`src/rtl/morse_pkg.sv`:
```
// Shared constants and state encoding for the Morse character sequencer.
package morse_pkg;

    localparam logic [5:0] CODE_A         = 6'd0;
    localparam logic [5:0] CODE_DIGIT0    = 6'd26;
    localparam logic [5:0] CODE_SPACE     = 6'd36;
    localparam logic [5:0] CODE_MAX_VALID = 6'd36;

    // Symbols reported by the downstream transmitter for the emitted bit stream.
    localparam logic [1:0] SYM_NONE = 2'b00;
    localparam logic [1:0] SYM_DOT  = 2'b01;
    localparam logic [1:0] SYM_DASH = 2'b10;
    localparam logic [1:0] SYM_GAP  = 2'b11;

    typedef enum logic [2:0] {
        ST_IDLE,
        ST_MARK,
        ST_SEP,
        ST_LGAP,
        ST_WGAP
    } state_t;

endpackage

```
`src/rtl/morse_rom.sv`:
```
// Character code to ITU Morse pattern lookup; pattern is left-aligned, MSB first, 1 = dash.
import morse_pkg::*;

module morse_rom (
    input  logic [5:0] i_code,
    output logic       o_valid,
    output logic [2:0] o_len,
    output logic [4:0] o_pat
);

    always_comb begin
        o_valid = (i_code <= CODE_MAX_VALID);
        o_len   = '0;
        o_pat   = '0;
        case (i_code)
            CODE_A:      {o_len, o_pat} = {3'd2, 5'b01000};
            6'd1:        {o_len, o_pat} = {3'd4, 5'b10000};
            6'd2:        {o_len, o_pat} = {3'd4, 5'b10100};
            6'd3:        {o_len, o_pat} = {3'd3, 5'b10000};
            6'd4:        {o_len, o_pat} = {3'd1, 5'b00000};
            6'd5:        {o_len, o_pat} = {3'd4, 5'b00100};
            6'd6:        {o_len, o_pat} = {3'd3, 5'b11000};
            6'd7:        {o_len, o_pat} = {3'd4, 5'b00000};
            6'd8:        {o_len, o_pat} = {3'd2, 5'b00000};
            6'd9:        {o_len, o_pat} = {3'd4, 5'b01110};
            6'd10:       {o_len, o_pat} = {3'd3, 5'b10100};
            6'd11:       {o_len, o_pat} = {3'd4, 5'b01000};
            6'd12:       {o_len, o_pat} = {3'd2, 5'b11000};
            6'd13:       {o_len, o_pat} = {3'd2, 5'b10000};
            6'd14:       {o_len, o_pat} = {3'd3, 5'b11100};
            6'd15:       {o_len, o_pat} = {3'd4, 5'b01100};
            6'd16:       {o_len, o_pat} = {3'd4, 5'b11010};
            6'd17:       {o_len, o_pat} = {3'd3, 5'b01000};
            6'd18:       {o_len, o_pat} = {3'd3, 5'b00000};
            6'd19:       {o_len, o_pat} = {3'd1, 5'b10000};
            6'd20:       {o_len, o_pat} = {3'd3, 5'b00100};
            6'd21:       {o_len, o_pat} = {3'd4, 5'b00010};
            6'd22:       {o_len, o_pat} = {3'd3, 5'b01100};
            6'd23:       {o_len, o_pat} = {3'd4, 5'b10010};
            6'd24:       {o_len, o_pat} = {3'd4, 5'b10110};
            6'd25:       {o_len, o_pat} = {3'd4, 5'b11000};
            CODE_DIGIT0: {o_len, o_pat} = {3'd5, 5'b11111};
            6'd27:       {o_len, o_pat} = {3'd5, 5'b01111};
            6'd28:       {o_len, o_pat} = {3'd5, 5'b00111};
            6'd29:       {o_len, o_pat} = {3'd5, 5'b00011};
            6'd30:       {o_len, o_pat} = {3'd5, 5'b00001};
            6'd31:       {o_len, o_pat} = {3'd5, 5'b00000};
            6'd32:       {o_len, o_pat} = {3'd5, 5'b10000};
            6'd33:       {o_len, o_pat} = {3'd5, 5'b11000};
            6'd34:       {o_len, o_pat} = {3'd5, 5'b11100};
            6'd35:       {o_len, o_pat} = {3'd5, 5'b11110};
            default:     {o_len, o_pat} = '0;
        endcase
    end

endmodule

```
`src/rtl/morse_sequencer.sv`:
```
// Serialises one character at a time into the dot/dash/gap bit stream decoded by the Morse transmitter.
import morse_pkg::*;

module morse_sequencer #(
    parameter int unsigned DASH_ONES  = 2,
    parameter int unsigned WORD_ZEROS = 3
) (
    input  logic       clk,
    input  logic       reset,
    input  logic       char_valid,
    input  logic [5:0] char_in,
    output logic       char_ready,
    output logic       tx_bit,
    output logic       busy,
    output logic       frame_done,
    output logic       err
);

    state_t     r_state, w_state_nxt;
    logic [2:0] r_len, w_len_nxt;
    logic [4:0] r_pat, w_pat_nxt;
    logic [2:0] r_idx, w_idx_nxt;
    logic [2:0] r_cnt, w_cnt_nxt;
    logic       r_tx_bit;
    logic       r_err, w_err_nxt;

    logic       w_rom_valid;
    logic [2:0] w_rom_len;
    logic [4:0] w_rom_pat;
    logic       w_dash;
    logic       w_mark_last;
    logic       w_wgap_last;
    logic       w_frame_last;
    logic       w_accept;

    morse_rom u_rom (
        .i_code  (char_in),
        .o_valid (w_rom_valid),
        .o_len   (w_rom_len),
        .o_pat   (w_rom_pat)
    );

    assign w_dash       = r_pat[3'd4 - r_idx];
    assign w_mark_last  = !w_dash || (r_cnt == 3'(DASH_ONES - 1));
    assign w_wgap_last  = (r_cnt == 3'(WORD_ZEROS - 1));
    assign w_frame_last = (r_state == ST_LGAP) || ((r_state == ST_WGAP) && w_wgap_last);

    // Ready in the final gap cycle lets the next frame start with no idle bit in between.
    assign char_ready = !reset && ((r_state == ST_IDLE) || w_frame_last);
    assign frame_done = !reset && w_frame_last;
    assign busy       = !reset && (r_state != ST_IDLE);
    assign tx_bit     = r_tx_bit;
    assign err        = r_err;
    assign w_accept   = char_valid && char_ready;

    always_comb begin
        w_state_nxt = r_state;
        w_len_nxt   = r_len;
        w_pat_nxt   = r_pat;
        w_idx_nxt   = r_idx;
        w_cnt_nxt   = r_cnt;
        w_err_nxt   = 1'b0;
        case (r_state)
            ST_MARK: begin
                if (w_mark_last) w_state_nxt = ST_SEP;
                else             w_cnt_nxt   = r_cnt + 3'd1;
            end
            ST_SEP: begin
                if ((r_idx + 3'd1) < r_len) begin
                    w_state_nxt = ST_MARK;
                    w_idx_nxt   = r_idx + 3'd1;
                    w_cnt_nxt   = '0;
                end else begin
                    w_state_nxt = ST_LGAP;
                end
            end
            ST_LGAP: w_state_nxt = ST_IDLE;
            ST_WGAP: begin
                if (w_wgap_last) w_state_nxt = ST_IDLE;
                else             w_cnt_nxt   = r_cnt + 3'd1;
            end
            default: ;
        endcase
        if (w_accept) begin
            w_idx_nxt = '0;
            w_cnt_nxt = '0;
            if (char_in == CODE_SPACE) begin
                w_state_nxt = ST_WGAP;
            end else if (w_rom_valid) begin
                w_state_nxt = ST_MARK;
                w_len_nxt   = w_rom_len;
                w_pat_nxt   = w_rom_pat;
            end else begin
                w_state_nxt = ST_IDLE;
                w_err_nxt   = 1'b1;
            end
        end
    end

    always_ff @(posedge clk) begin
        if (reset) begin
            r_state  <= ST_IDLE;
            r_len    <= '0;
            r_pat    <= '0;
            r_idx    <= '0;
            r_cnt    <= '0;
            r_tx_bit <= 1'b0;
            r_err    <= 1'b0;
        end else begin
            r_state  <= w_state_nxt;
            r_len    <= w_len_nxt;
            r_pat    <= w_pat_nxt;
            r_idx    <= w_idx_nxt;
            r_cnt    <= w_cnt_nxt;
            r_tx_bit <= (w_state_nxt == ST_MARK);
            r_err    <= w_err_nxt;
        end
    end

endmodule

```
`config.mk`:
```
export PLATFORM = asap7
export DESIGN_NAME = morse_sequencer
export DESIGN_NICKNAME = d
export VERILOG_FILES = /design/src/rtl/morse_pkg.sv /design/src/rtl/morse_rom.sv /design/src/rtl/morse_sequencer.sv
export SDC_FILE = /design/constraint.sdc
export NUM_CORES = 1
export LEC_CHECK = 0
export ABC_AREA = 1
export BUFFER_PORTS_ARGS = -buffer_cell BUFx2_ASAP7_75t_R
export CORE_UTILIZATION = 30
export CORNER = TC
export CTS_BUF_LIST = BUFx8_ASAP7_75t_R
export DETAILED_ROUTE_END_ITERATION = 12
export PLACE_DENSITY_LB_ADDON = 0.05
export SYNTH_ARGS = -nofsm -noshare
export SYNTH_HDL_FRONTEND = slang
export SYNTH_HIERARCHICAL = 1
export SYNTH_MINIMUM_KEEP_SIZE = 0
export SYNTH_SLANG_ARGS = --single-unit
```
`constraint.sdc`:
```
# times in ps, capacitances in fF
create_clock -name clk -period 372 [get_ports clk]
set_clock_uncertainty 5 [all_clocks]
set_input_delay 111.6 -clock clk [delete_from_list [all_inputs] [get_ports clk]]
set_output_delay 111.6 -clock clk [all_outputs]
set_load 5 [all_outputs]
```
### Word level (Yosys, flattened, before mapping)

Memories as Yosys holds them, arrays and structs flattened. A register that Yosys moved wholly into a read port is not among the register bits.
Cells that the tools add are included.

| storage, ports and cells | value |
|---|---|
| logic and storage cells | 57 |
| input port bits | 9 |
| memory bits (read-only) | 512 |
| flip-flop bits (word level) | 11 |
| output and inout bits | 5 |
| memories | 1 |

Memory list:

| name | depth | bits a word | read ports | clocked after memory_dff | write ports | RTL line | RTL |
|---|---|---|---|---|---|---|---|
| (name not given) | 64 | 8 | 1 | 1 | 0 | morse_rom.sv:15 | `case (i_code)` |

| operators by class | value |
|---|---|
| $add $sub $neg | 3 |
| bitwise gates (word level) | 2 |
| multiplexer cells | 14 |
| $lt $le $gt $ge | 3 |
| equal/unequal tests | 11 |
| reduce and logical (&&, ||, !) cells | 18 |

Operators by type and width:

| kind | number |
|---|---|
| 3-bit two-way mux | 7 |
| 3-bit case mux with 4 select lines | 1 |
| 3-bit by 1-bit == test with 1-bit output (second input constant) | 3 |
| 3-bit by 2-bit == test with 1-bit output (second input constant) | 3 |
| 3-bit case mux with 3 select lines | 1 |
| 3-bit by 1-bit adder with 3-bit output (second input constant) | 2 |
| 6-bit == test (second input constant) | 1 |
| 6-bit less-or-equal comparator (second input constant) | 1 |
| 2-bit inequality test (second input constant) | 3 |
| 3-bit nonzero test | 2 |
| 1-bit logical AND | 5 |
| 3-bit by 4-bit < comparator with 1-bit output (second input constant) | 1 |
| 4-bit AND reduction | 1 |
| 1-bit binary-select mux with 3-bit select | 1 |
| 3-bit == test (second input constant) | 1 |
| 3-bit logical NOT | 1 |
| 1-bit logical OR | 3 |
| 3-bit < comparator | 1 |
| 1-bit two-way mux | 3 |
| 3-bit AND reduction | 1 |
| 3-bit OR reduction | 1 |
| 3-bit subtractor (first input constant) | 1 |
| 1-bit logical NOT | 2 |
| 2-bit two-way mux | 1 |
| 3 further kinds | 4 |

### Logic depth before layout (Yosys ltp)

Gate-level depths: netlist of run 1.

| logic depth | value |
|---|---|
| depth in word-level cells | 9 |
| gate-level depth with buffers | 11 |
| depth with buffers taken out | 10 |

### Cells and area by module

Netlist of run 1, hierarchy kept.

Modules (own cells, without submodules):

| module | seq. area each (µm²) | times used | cells each | area an instance (µm²) |
|---|---|---|---|---|
| morse_sequencer | 5.540 | 1 | 186 | 21.054 |
| morse_rom | 0.000 | 1 | 100 | 10.891 |

### Worst setup path after synthesis of run 1

No wires, ideal clock.

| path | value |
|---|---|
| path kind | input -> register |
| start | input port char_in[2] |
| end | register r_tx_bit (netlist: tx_bit) |
| data required time | 346.7 ps |
| setup time | 20.3 ps |
| slack | 32.3 ps |
| stages | 11 |
| buffers on the path | 2 |
| arrival | 314.4 ps |
| cell sequence | BUFx12f > INVx6 > BUFx12f > AO21x1 > AO21x1 > INVx1 > NOR2x1 > INVx1 > NOR2x2 > OAI21x1 > NOR2x1 |

| between the ends | value |
|---|---|
| word-level cells in the longest chain between the ends | 5 |
| elaborated cells on any way between the ends | 6 |
| classes of those cells | order compare: 1; eq/ne: 2; mux: 3 |

RTL lines:

| element | RTL line | RTL |
|---|---|---|
| start, declared | morse_sequencer.sv:11 | `input logic [5:0] char_in,` |
| 6-bit less-or-equal comparator | morse_rom.sv:12 | `o_valid = (i_code <= CODE_MAX_VALID);` |
| via w_rom_valid | morse_sequencer.sv:27 | `logic w_rom_valid;` |
| 1-bit two-way mux | morse_sequencer.sv:89 | `end else if (w_rom_valid) begin` |
| 3-bit two-way mux | morse_sequencer.sv:87 | `if (char_in == CODE_SPACE) begin` |
| 3-bit two-way mux | morse_sequencer.sv:84 | `if (w_accept) begin` |
| 3-bit by 1-bit == test with 1-bit output | morse_sequencer.sv:115 | `r_tx_bit <= (w_state_nxt == ST_MARK);` |
| end signal, assigned | morse_sequencer.sv:115 |  |
| end, declared | morse_sequencer.sv:24 | `logic r_tx_bit;` |

The timed path passes the listed nets, and every way through them passes these cells.
A chain may end at the register's enable or synchronous reset.

### Worst setup path after layout of run 1

| path | value |
|---|---|
| start | register r_cnt[0] |
| end | output port char_ready |

| between the ends | value |
|---|---|
| word-level cells in the longest chain between the ends | 5 |

RTL lines:

| element | RTL line | RTL |
|---|---|---|
| start, declared | morse_sequencer.sv:23 | `logic [2:0] r_cnt, w_cnt_nxt;` |
| start signal, assigned | morse_sequencer.sv:114 | `r_cnt <= w_cnt_nxt;` |
| 3-bit by 2-bit == test with 1-bit output | morse_sequencer.sv:45 | `assign w_wgap_last = (r_cnt == 3'(WORD_ZEROS - 1));` |
| 1-bit logical AND | morse_sequencer.sv:46 | `assign w_frame_last = (r_state == ST_LGAP) \|\| ((r_state == ST_WGAP) && w_wgap_last);` |
| 1-bit logical OR | morse_sequencer.sv:46 |  |
| 1-bit logical OR | morse_sequencer.sv:49 | `assign char_ready = !reset && ((r_state == ST_IDLE) \|\| w_frame_last);` |
| 1-bit logical AND | morse_sequencer.sv:49 |  |
| end, declared | morse_sequencer.sv:12 | `output logic char_ready,` |

No other way between the ends.

==> results of run 1 <==
-- cell type report --
type	count	area (um2)
fill	561	67.77
multi-input combinational	208	22.16
tap	74	2.158
clock inverter	1	0.05832
timing repair buffer	26	2.085
sequential	19	5.555
clock buffer	3	0.5249
inverter	45	2.187
-- per-stage QoR --
step	util [%]	total power [uW]	area (um2)	instances	setup WS, ps
floorplan	-	217.3	31.94	286	32.32
global placement	33.12	234.6	33.94	370	31.59
detailed placement	33.12	233.5	33.94	370	29.53
CTS	33.70	282.8	34.54	374	5.161
global route	33.88	296.9	34.73	376	9.335
finish	33.88	283.7	34.73	376	20.17
-- synthesized netlist by cell type --
master and instances:
AND2x2 7, AND3x1 7, AND4x1 1, AO21x1 15, AOI21x1 37, BUFx12f 3, BUFx2 2, BUFx3 2
BUFx4f 2, BUFx6f 5, DFFHQNx1 19, INVx1 36, INVx2 7, INVx3 1, INVx6 1, NAND2x1 33
NAND2x2 5, NAND3x1 6, NOR2x1 41, NOR2x2 8, NOR3x1 3, OA211x2 1, OA21x2 4, OAI21x1 31
OR3x1 2, OR4x1 1, XNOR2x2 1, XOR2x1 1, XOR2x2 4
-- worst paths after layout --
path	from	to	slack [ps]	cells past startpoint
worst min-delay path	r_len[1]$_SDFFE_PP0P_	r_len[1]$_SDFFE_PP0P_	64	2
worst min register to register	r_len[1]$_SDFFE_PP0P_	r_len[1]$_SDFFE_PP0P_	64	2
worst max register to register	r_idx[0]$_SDFFE_PP0P_	tx_bit$_SDFF_PP0_	78	8
worst max-delay path	r_cnt[0]$_SDFFE_PP0P_	char_ready	20	7
-- worst min-delay path, delay by kind of cell, from the launching register on --
family          cells  cell delay, ps
compound gates      2              28
flops               1              53
-- cells by family after synthesis --
family / share of synthesized area (%)
AOI/OAI and AO/OA: 30.58
xor gates and xnor gates: 3.058
buffers and inverters: 13.28
DFF: 17.34
and+or+nand+nor: 35.74
-- state kept, by name (all words and copies together) (netlist names) --
signal	count
r_len	3
r_cnt	3
r_idx	3
tx_bit	1
r_pat	5
r_state	3
err	1
-- layer usage --
layer | wire [um] | vias up | track usage, %
M1 | - | 940 | -
M5 | 12 | 0 | 1.312
M2 | 239 | 1133 | 11.11
M3 | 297 | 47 | 10.61
M7 | 0 | - | 0
M4 | 16 | 13 | 0.7670
M6 | 0 | 0 | 0
-- what timing repair did --
action | in CTS | in global routing
hold buffers | 0 | 0
endpoints found under the setup margin | 1 | 1
pin swaps | 0 | 1
resized for setup | 1 | 1
setup buffers | 0 | 2
-- power groups by stage --
stage | Clock [uW] | Combinational, uW | Sequential, uW
after floorplan | 0 | 136 | 80.9
after global placement | 0 | 153 | 81.8
after detailed placement | 0 | 152 | 81.7
after CTS | 50.6 | 152 | 79.9
after global routing | 52.2 | 164 | 80.5
final | 49.4 | 154 | 80.0
==> qor.csv, run 1 <==
metric,value,unit
cts_tree,done,
max_stage_delay,58,ps
insertion_delay,46,ps
synthToLayoutAreaGrowth,8.717,%
layout_commonest_cell,NOR2x1,
port_buffers,13,
synth_top_cell_by_area,DFFHQNx1,
num_io_pins,14,
yosysSeqAreaShare,17.34,%
worstHoldPathType,register to register,
synth_cell_types,29,
synthesis.instances,286,
crit_fanout,4,
required,255,ps
leakage,0.02877,uW
endpoint_kind,output pin,
syn_area_per_cell,0.1117,um2
floorplan.rows,37,
drt-wirelength-per-cell,1.503,um
die_x,12.32,um
pwr-share-seq,28.2,%
numCtsBuffers,3,
synthDominantCellAreaShare,17.34,%
switchingPower,128.7,uW
path_cells,INVx2 > NOR2x1 > NAND2x1 > AOI21x1 > AOI21x1 > INVx1 > BUFx2,
synth_fp_nets,295,
h-tree-depth,1,
clock-sinks,19,
combPwrFrac,54.4,%
drt-vias-per-instance,5.673,
worstMarginPinSlew,95.76,ps
drcViolationCount,0,
p_int,155.0,uW
track_usage,4.940,%
grt_pass1_vias,2080,
fp.dieArea,151.8,um2
grt_pass1_wl,982,um
setup_violations,0,
core,102.5,um2
critPathKind,register to output pin,
maxSlewHeadroom,70.07,%
ir_drop,2335,uV
ys_seq_elements,19,
cpMostUsedCell,AOI21x1,
final_cell_mix,"NOR2x1, AOI21x1, INVx1",
first_pass_iters,2,
vias,2133,
drt-initial-drc-count,35,
yosys-top-cells-area,"DFFHQNx1, AOI21x1, OAI21x1",
root_buffer,BUFx8,
clk_pin_slew,16,ps
yosys_warnings,33,
clock_path_buffers,2,
post-route-period-util,94.58,%
crit_family,buffers and inverters,
cp.buffers_inverters,3,
critPathArrivalTime,235,ps
period_minus_slack,351.8,ps
status,completed,
hold_viol_final,0,
power.share.switching,45.36,%
p_clk_share,17.4,%
cap_violations,0,
slew_viol_final,0,
slowest_stage,DFFHQNx1,
fmax,2842,MHz
crit_path_start_kind,register,
fp.dieH,12.32,um
syn_area,31.95,um2
grt_max_degree,16,
fin_hold_ws,63.65,ps
drt_wl_total,565,um
finalSetupTns,0,ps
start_util,31.17,%
fin_nets,312,
grt_setup_unrepaired,false,
power_density,8169,nW/um2
n_antenna_cell,0,
drive_gt1_share,23.51,%
routabilityCongestion,0.4899,
ant_nets,0,
detailed_place_hpwl,479.8,um
grt-ovfl-total,0,
Note: power is estimated with default switching activity, not from simulation.
==> run 2: changes to the inputs <==
- CORE_UTILIZATION: 30 -> 63
- PLACE_DENSITY: not set -> 0.84
- PLACE_DENSITY_LB_ADDON: 0.05 -> not set
==> run 2 against run 1 <==
Combinational power shrank 3%. Global-route usage grew 2.5 points. Fmax shrank 3.1%. Utilization grew 34 points. Power shrank 0.99%. Hold slack lost 0.75 ps. Count of clock-buffer cells in the layout is the same. Sequential cell count is the same. Via count grew 0.89%. Routed wire length shrank 15%. Sequential power is essentially flat. Critical path type unchanged. Cell area shrank 2.5%.
==> qor.csv, run 2 (synthesis gave the netlist of run 1 again) <==
metric,value,unit,change
status,completed,,
drt-initial-drc-count,18,,-49%
dp_cells,347,,-6.2%
grt_setup_unrepaired,false,,
drt-vias-per-instance,6.131,,+8.1%
h-tree-depth,1,,unchanged
critPathKind,register to output pin,,
period_minus_slack,363.1,ps,+11.23 ps
grt_max_degree,16,,unchanged
insertion_delay,45,ps,about the same
wl_m2,174,um,-27%
setup_violations,0,,unchanged
worstHoldPathType,register to register,,
clock_path_buffers,2,,unchanged
register_area,5.555,um2,unchanged
post-route-period-util,97.59,%,+3.0 points
numCtsBuffers,3,,unchanged
synthToLayoutAreaGrowth,6.024,%,
floorplan.rows,26,,-30%
power_density,8294,nW/um2,+1.5%
grt_pass1_wl,858,um,-13%
port_buffers,13,,unchanged
detailed_place_hpwl,401.2,um,-16%
drt_wl_total,478,um,-15%
cts_tree,done,,
first_pass_iters,3,,+1
worst_slack,8.948,ps,-11.23 ps
core,49.66,um2,-52%
clock-sinks,19,,unchanged
num_io_pins,14,,unchanged
endpoint_kind,output pin,,
drt-wirelength-per-cell,1.362,um,-9.4%
grt-ovfl-total,0,,unchanged
fin_cells,351,,-6.6%
grt_pass1_vias,2126,,+2.2%
total_power,280.9,uW,-0.99%
final_cell_mix,"NOR2x1, AOI21x1, INVx1",,
track_usage,7.429,%,+2.5 points
crit_path_start_kind,register,,
crit_fanout,4,,unchanged
maxSlewHeadroom,69.57,%,-0.50 points
drcViolationCount,0,,unchanged
final.fill_count,276,,-51%
ir_drop,2515,uV,+7.7%
root_buffer,BUFx8,,
leakage,0.02849,uW,-0.98%
drive_gt1_share,23.08,%,-0.43 points
fin_nets,309,,-0.96%
worstMarginPinSlew,97.38,ps,+1.611 ps
ant_nets,0,,unchanged
dpl_worst_slack,29.65,ps,+0.1261 ps
cap_violations,0,,unchanged
required,255,ps,about the same
start_util,64.33,%,+33 points
slew_viol_final,0,,unchanged
vias,2152,,+0.89%
hold_viol_final,0,,unchanged
finalSetupTns,0,ps,unchanged
die_x,9.120,um,-26%
multi_input_area,22.16,um2,unchanged
fp.dieH,9.120,um,-26%
m3WireLength,273,um,-8.1%
fmax,2754,MHz,-3.1%
clk_pin_slew,16,ps,about the same
critPathArrivalTime,246,ps,+11 ps
cts_setup_buffers,0,,unchanged
wl_m4,21,um,+31%
largest_register_ffs,5,,unchanged
routabilityCongestion,0.5588,,+14%
layout_commonest_cell,NOR2x1,,
fp.dieArea,83.17,um2,-45%
n_antenna_cell,0,,unchanged
largest_register,r_pat,,
-- run 2: cell count changes in the layout (fill, tap and decap cells not counted) --
cell,change
BUFx3,-3
INVx4,+1
INVx1,-1
-- run 2: where the power goes --
| part | switching, uW | internal, uW | total, uW |
|---|---|---|---|
| clock | 22.1 | 28.8 | 50.9 |
| sequential | 6.13 | 74.0 | 80.1 |
| combinational | 101 | 48.8 | 150 |
-- run 2: layout make-up --
cell class / count / share of cell area, %
multi-input combinational: 208 / 65.43
clock inverter: 1 / 0.2583
sequential: 19 / 16.40
tap: 52 / 4.477
clock buffer: 3 / 1.550
timing repair buffer: 23 / 5.381
inverter: 45 / 6.500
-- run 2: path summary, 6_finish.rpt --
check / startpoint / to / slack [ps] / depth (start not counted)
worst min-delay path: r_len[1]$_SDFFE_PP0P_ / r_len[1]$_SDFFE_PP0P_ / 63 / 2
worst max-delay path: r_cnt[0]$_SDFFE_PP0P_ / char_ready / 9 / 7
worst max register to register: r_idx[0]$_SDFFE_PP0P_ / tx_bit$_SDFF_PP0_ / 75 / 8
worst min register to register: r_len[1]$_SDFFE_PP0P_ / r_len[1]$_SDFFE_PP0P_ / 63 / 2
-- run 2: critical path, cell delays in order (launching register included) --
cell,delay [ps]
DFFHQNx1,57
INVx2,21
NOR2x1,18
NAND2x1,16
AOI21x1,17
AOI21x1,28
INVx1,13
BUFx2,28
-- run 2: through the flow --
| step | instance area (um2) | hold WS [ps] | utilization [%] |
|---|---|---|---|
| 2_1_floorplan | 31.94 | 59.70 | - |
| 3_3_place_gp | 33.21 | 61.96 | 66.88 |
| 3_5_place_dp | 33.21 | 63.24 | 66.88 |
| 4_1_cts | 33.85 | 63.58 | 68.17 |
| 5_1_grt | 33.87 | 66.87 | 68.20 |
| 6_report | 33.87 | 62.90 | 68.20 |
-- run 2: routing by layer --
layer	GRT usage, %	part of all wire (%)	vias up
M1	-	-	934
M2	14.75	36	1149
M3	17.65	57	58
M4	1.245	4.4	11
M5	1.702	1.9	0
M6	0	0	0
M7	0	0	-
-- run 2: timing repair --
item / 4_1_cts / 5_1_grt
resized for setup: 2 / 1
setup endpoints to repair: 1 / 1
hold buffers: 0 / 0
endpoints found under the hold margin: 0 / 0
==> run 3: changes to the inputs <==
- CAP_MARGIN: not set -> 15
- SETUP_SLACK_MARGIN: not set -> 10.0
==> run 3 against run 2 <==
Sequential share of layout area about the same. Count of clock-buffer cells in the layout unchanged. Sequential power about the same. Highest routed layer unchanged.
==> qor.csv, run 3 (synthesis gave the netlist of run 1 again) <==
metric,value,unit,change
required,255,ps,about the same
critPathKind,register to output pin,,
drt-initial-drc-count,19,,+1
track_usage,7.437,%,+0.0085 points
detailed_place_hpwl,401.2,um,unchanged
hold_start,r_len[1]$_SDFFE_PP0P_,,
cts_tree,done,,
slew_viol_final,0,,unchanged
n_antenna_cell,0,,unchanged
synthToLayoutAreaGrowth,6.298,%,
clock-sinks,19,,unchanged
leakage,0.02859,uW,+0.37%
status,completed,,
period_minus_slack,348.8,ps,-14.24 ps
num_io_pins,14,,unchanged
clock_path_buffers,2,,unchanged
post-route-period-util,93.77,%,-3.8 points
detailed_place.area,33.21,um2,unchanged
crit_fanout,4,,unchanged
grt-ovfl-total,0,,unchanged
slowest_stage,DFFHQNx1,,
drt-vias-per-instance,6.125,,about the same
maxSlewHeadroom,69.57,%,unchanged
cp.buffers_inverters,3,,unchanged
r2r-start,r_idx[0]$_SDFFE_PP0P_,,
worstHoldPathType,register to register,,
final_cell_mix,"NOR2x1, AOI21x1, INVx1",,
holdBufCountCts,0,,unchanged
fp.dieH,9.120,um,unchanged
hold_viol_final,0,,unchanged
drt_wl_total,477,um,-0.21%
final.fill_count,275,,-0.36%
power_density,8334,nW/um2,+0.48%
die_x,9.120,um,unchanged
first_pass_iters,3,,unchanged
vias,2156,,+0.19%
clk_pin_slew,16,ps,about the same
drcViolationCount,0,,unchanged
floorplan.rows,26,,unchanged
crit_path_start_kind,register,,
finalSetupTns,0,ps,unchanged
grt_pass1_wl,858,um,unchanged
core,49.66,um2,unchanged
ir_drop,2514,uV,about the same
grt_setup_unrepaired,false,,
fp.dieArea,83.17,um2,unchanged
drt-wirelength-per-cell,1.355,um,-0.49%
setup_violations,0,,unchanged
layout_commonest_cell,NOR2x1,,
grt_max_degree,16,,unchanged
fmax,2867,MHz,+4.1%
routabilityCongestion,0.5588,,unchanged
fin_area,33.96,um2,+0.26%
fin_util,68.38,%,+0.18 points
wl_m4,21,um,unchanged
crit_family,buffers and inverters,,
largest_register,r_pat,,
ant_nets,0,,unchanged
path_cells,INVx2 > NOR2x1 > NAND2x1 > AOI21x1 > AOI21x1 > INVx1 > BUFx2,,
grt_pass1_vias,2133,,+0.33%
cap_violations,0,,unchanged
largest_register_ffs,5,,unchanged
start_util,64.33,%,unchanged
numCtsBuffers,3,,unchanged
top_usage_layer,M3,,
drive_gt1_share,23.33,%,+0.26 points
port_buffers,13,,unchanged
grt.m4_usage,1.245,%,unchanged
endpoint_kind,output pin,,
wl_m2,173,um,-0.57%
m3WireLength,272,um,-0.37%
use_m3,17.68,%,+0.037 points
insertion_delay,45,ps,about the same
max_stage_delay,57,ps,about the same
critPathArrivalTime,232,ps,-14 ps
fin_nets,310,,+0.32%
setup.worst_path.start,r_cnt[0]$_SDFFE_PP0P_,,
use_m2,14.75,%,unchanged
root_buffer,BUFx8,,
worstMarginPinSlew,97.38,ps,unchanged
h-tree-depth,1,,unchanged
cpMostUsedCell,AOI21x1,,
## run 3: changes by cell type in the layout (fill, tap and decap cells not counted), sizes merged
cell  delta
BUF      +1
## run 3: where the power goes
group          internal (uW)  switching [uW]
Clock                   28.8            22.1
Combinational           50.4             102
Sequential              74.0            6.13
## run 3: layout make-up
| class | instances | area, um2 | share of cell area, % |
|---|---|---|---|
| sequential | 19 | 5.555 | 16.36 |
| tap | 52 | 1.516 | 4.465 |
| multi-input combinational | 208 | 22.16 | 65.26 |
| clock inverter | 1 | 0.08748 | 0.2576 |
| timing repair buffer | 24 | 1.910 | 5.625 |
| inverter | 45 | 2.202 | 6.483 |
| clock buffer | 3 | 0.5249 | 1.546 |
## run 3: per-layer routing
layer | vias up | share of wire (%)
M1 | 936 | -
M2 | 1149 | 36
M4 | 11 | 4.4
M6 | 0 | 0
M7 | - | 0
M3 | 60 | 57
M5 | 0 | 1.9
## run 3: tightest hold or removal path, delay by kind of cell (launching register included)
kind	cells	cell delay, ps
DFF	1	53
AOI/OAI and AO/OA	2	28
## run 3: what timing repair did
action,4_1_cts,5_1_grt
setup endpoints to repair,1,0
hold endpoints to repair,0,0
setup buffers,1,0
resized for setup,3,0
## run 3: per-stage QoR
stage,instances,power (uW),setup WS (ps),hold WS [ps]
after floorplan,286,217.3,32.32,59.70
after global placement,347,228.4,32.41,61.96
after detailed placement,347,230.6,29.65,63.24
after CTS,352,283.5,23.75,63.58
after global routing,352,292.6,14.71,66.87
final,352,283.0,23.19,62.90
## run 3: final timing paths
path	endpoint	slack (ps)	cells past startpoint
max reg2reg	tx_bit$_SDFF_PP0_	75	8
max	char_ready	23	7
min	r_len[1]$_SDFFE_PP0P_	63	2
min reg2reg	r_len[1]$_SDFFE_PP0P_	63	2
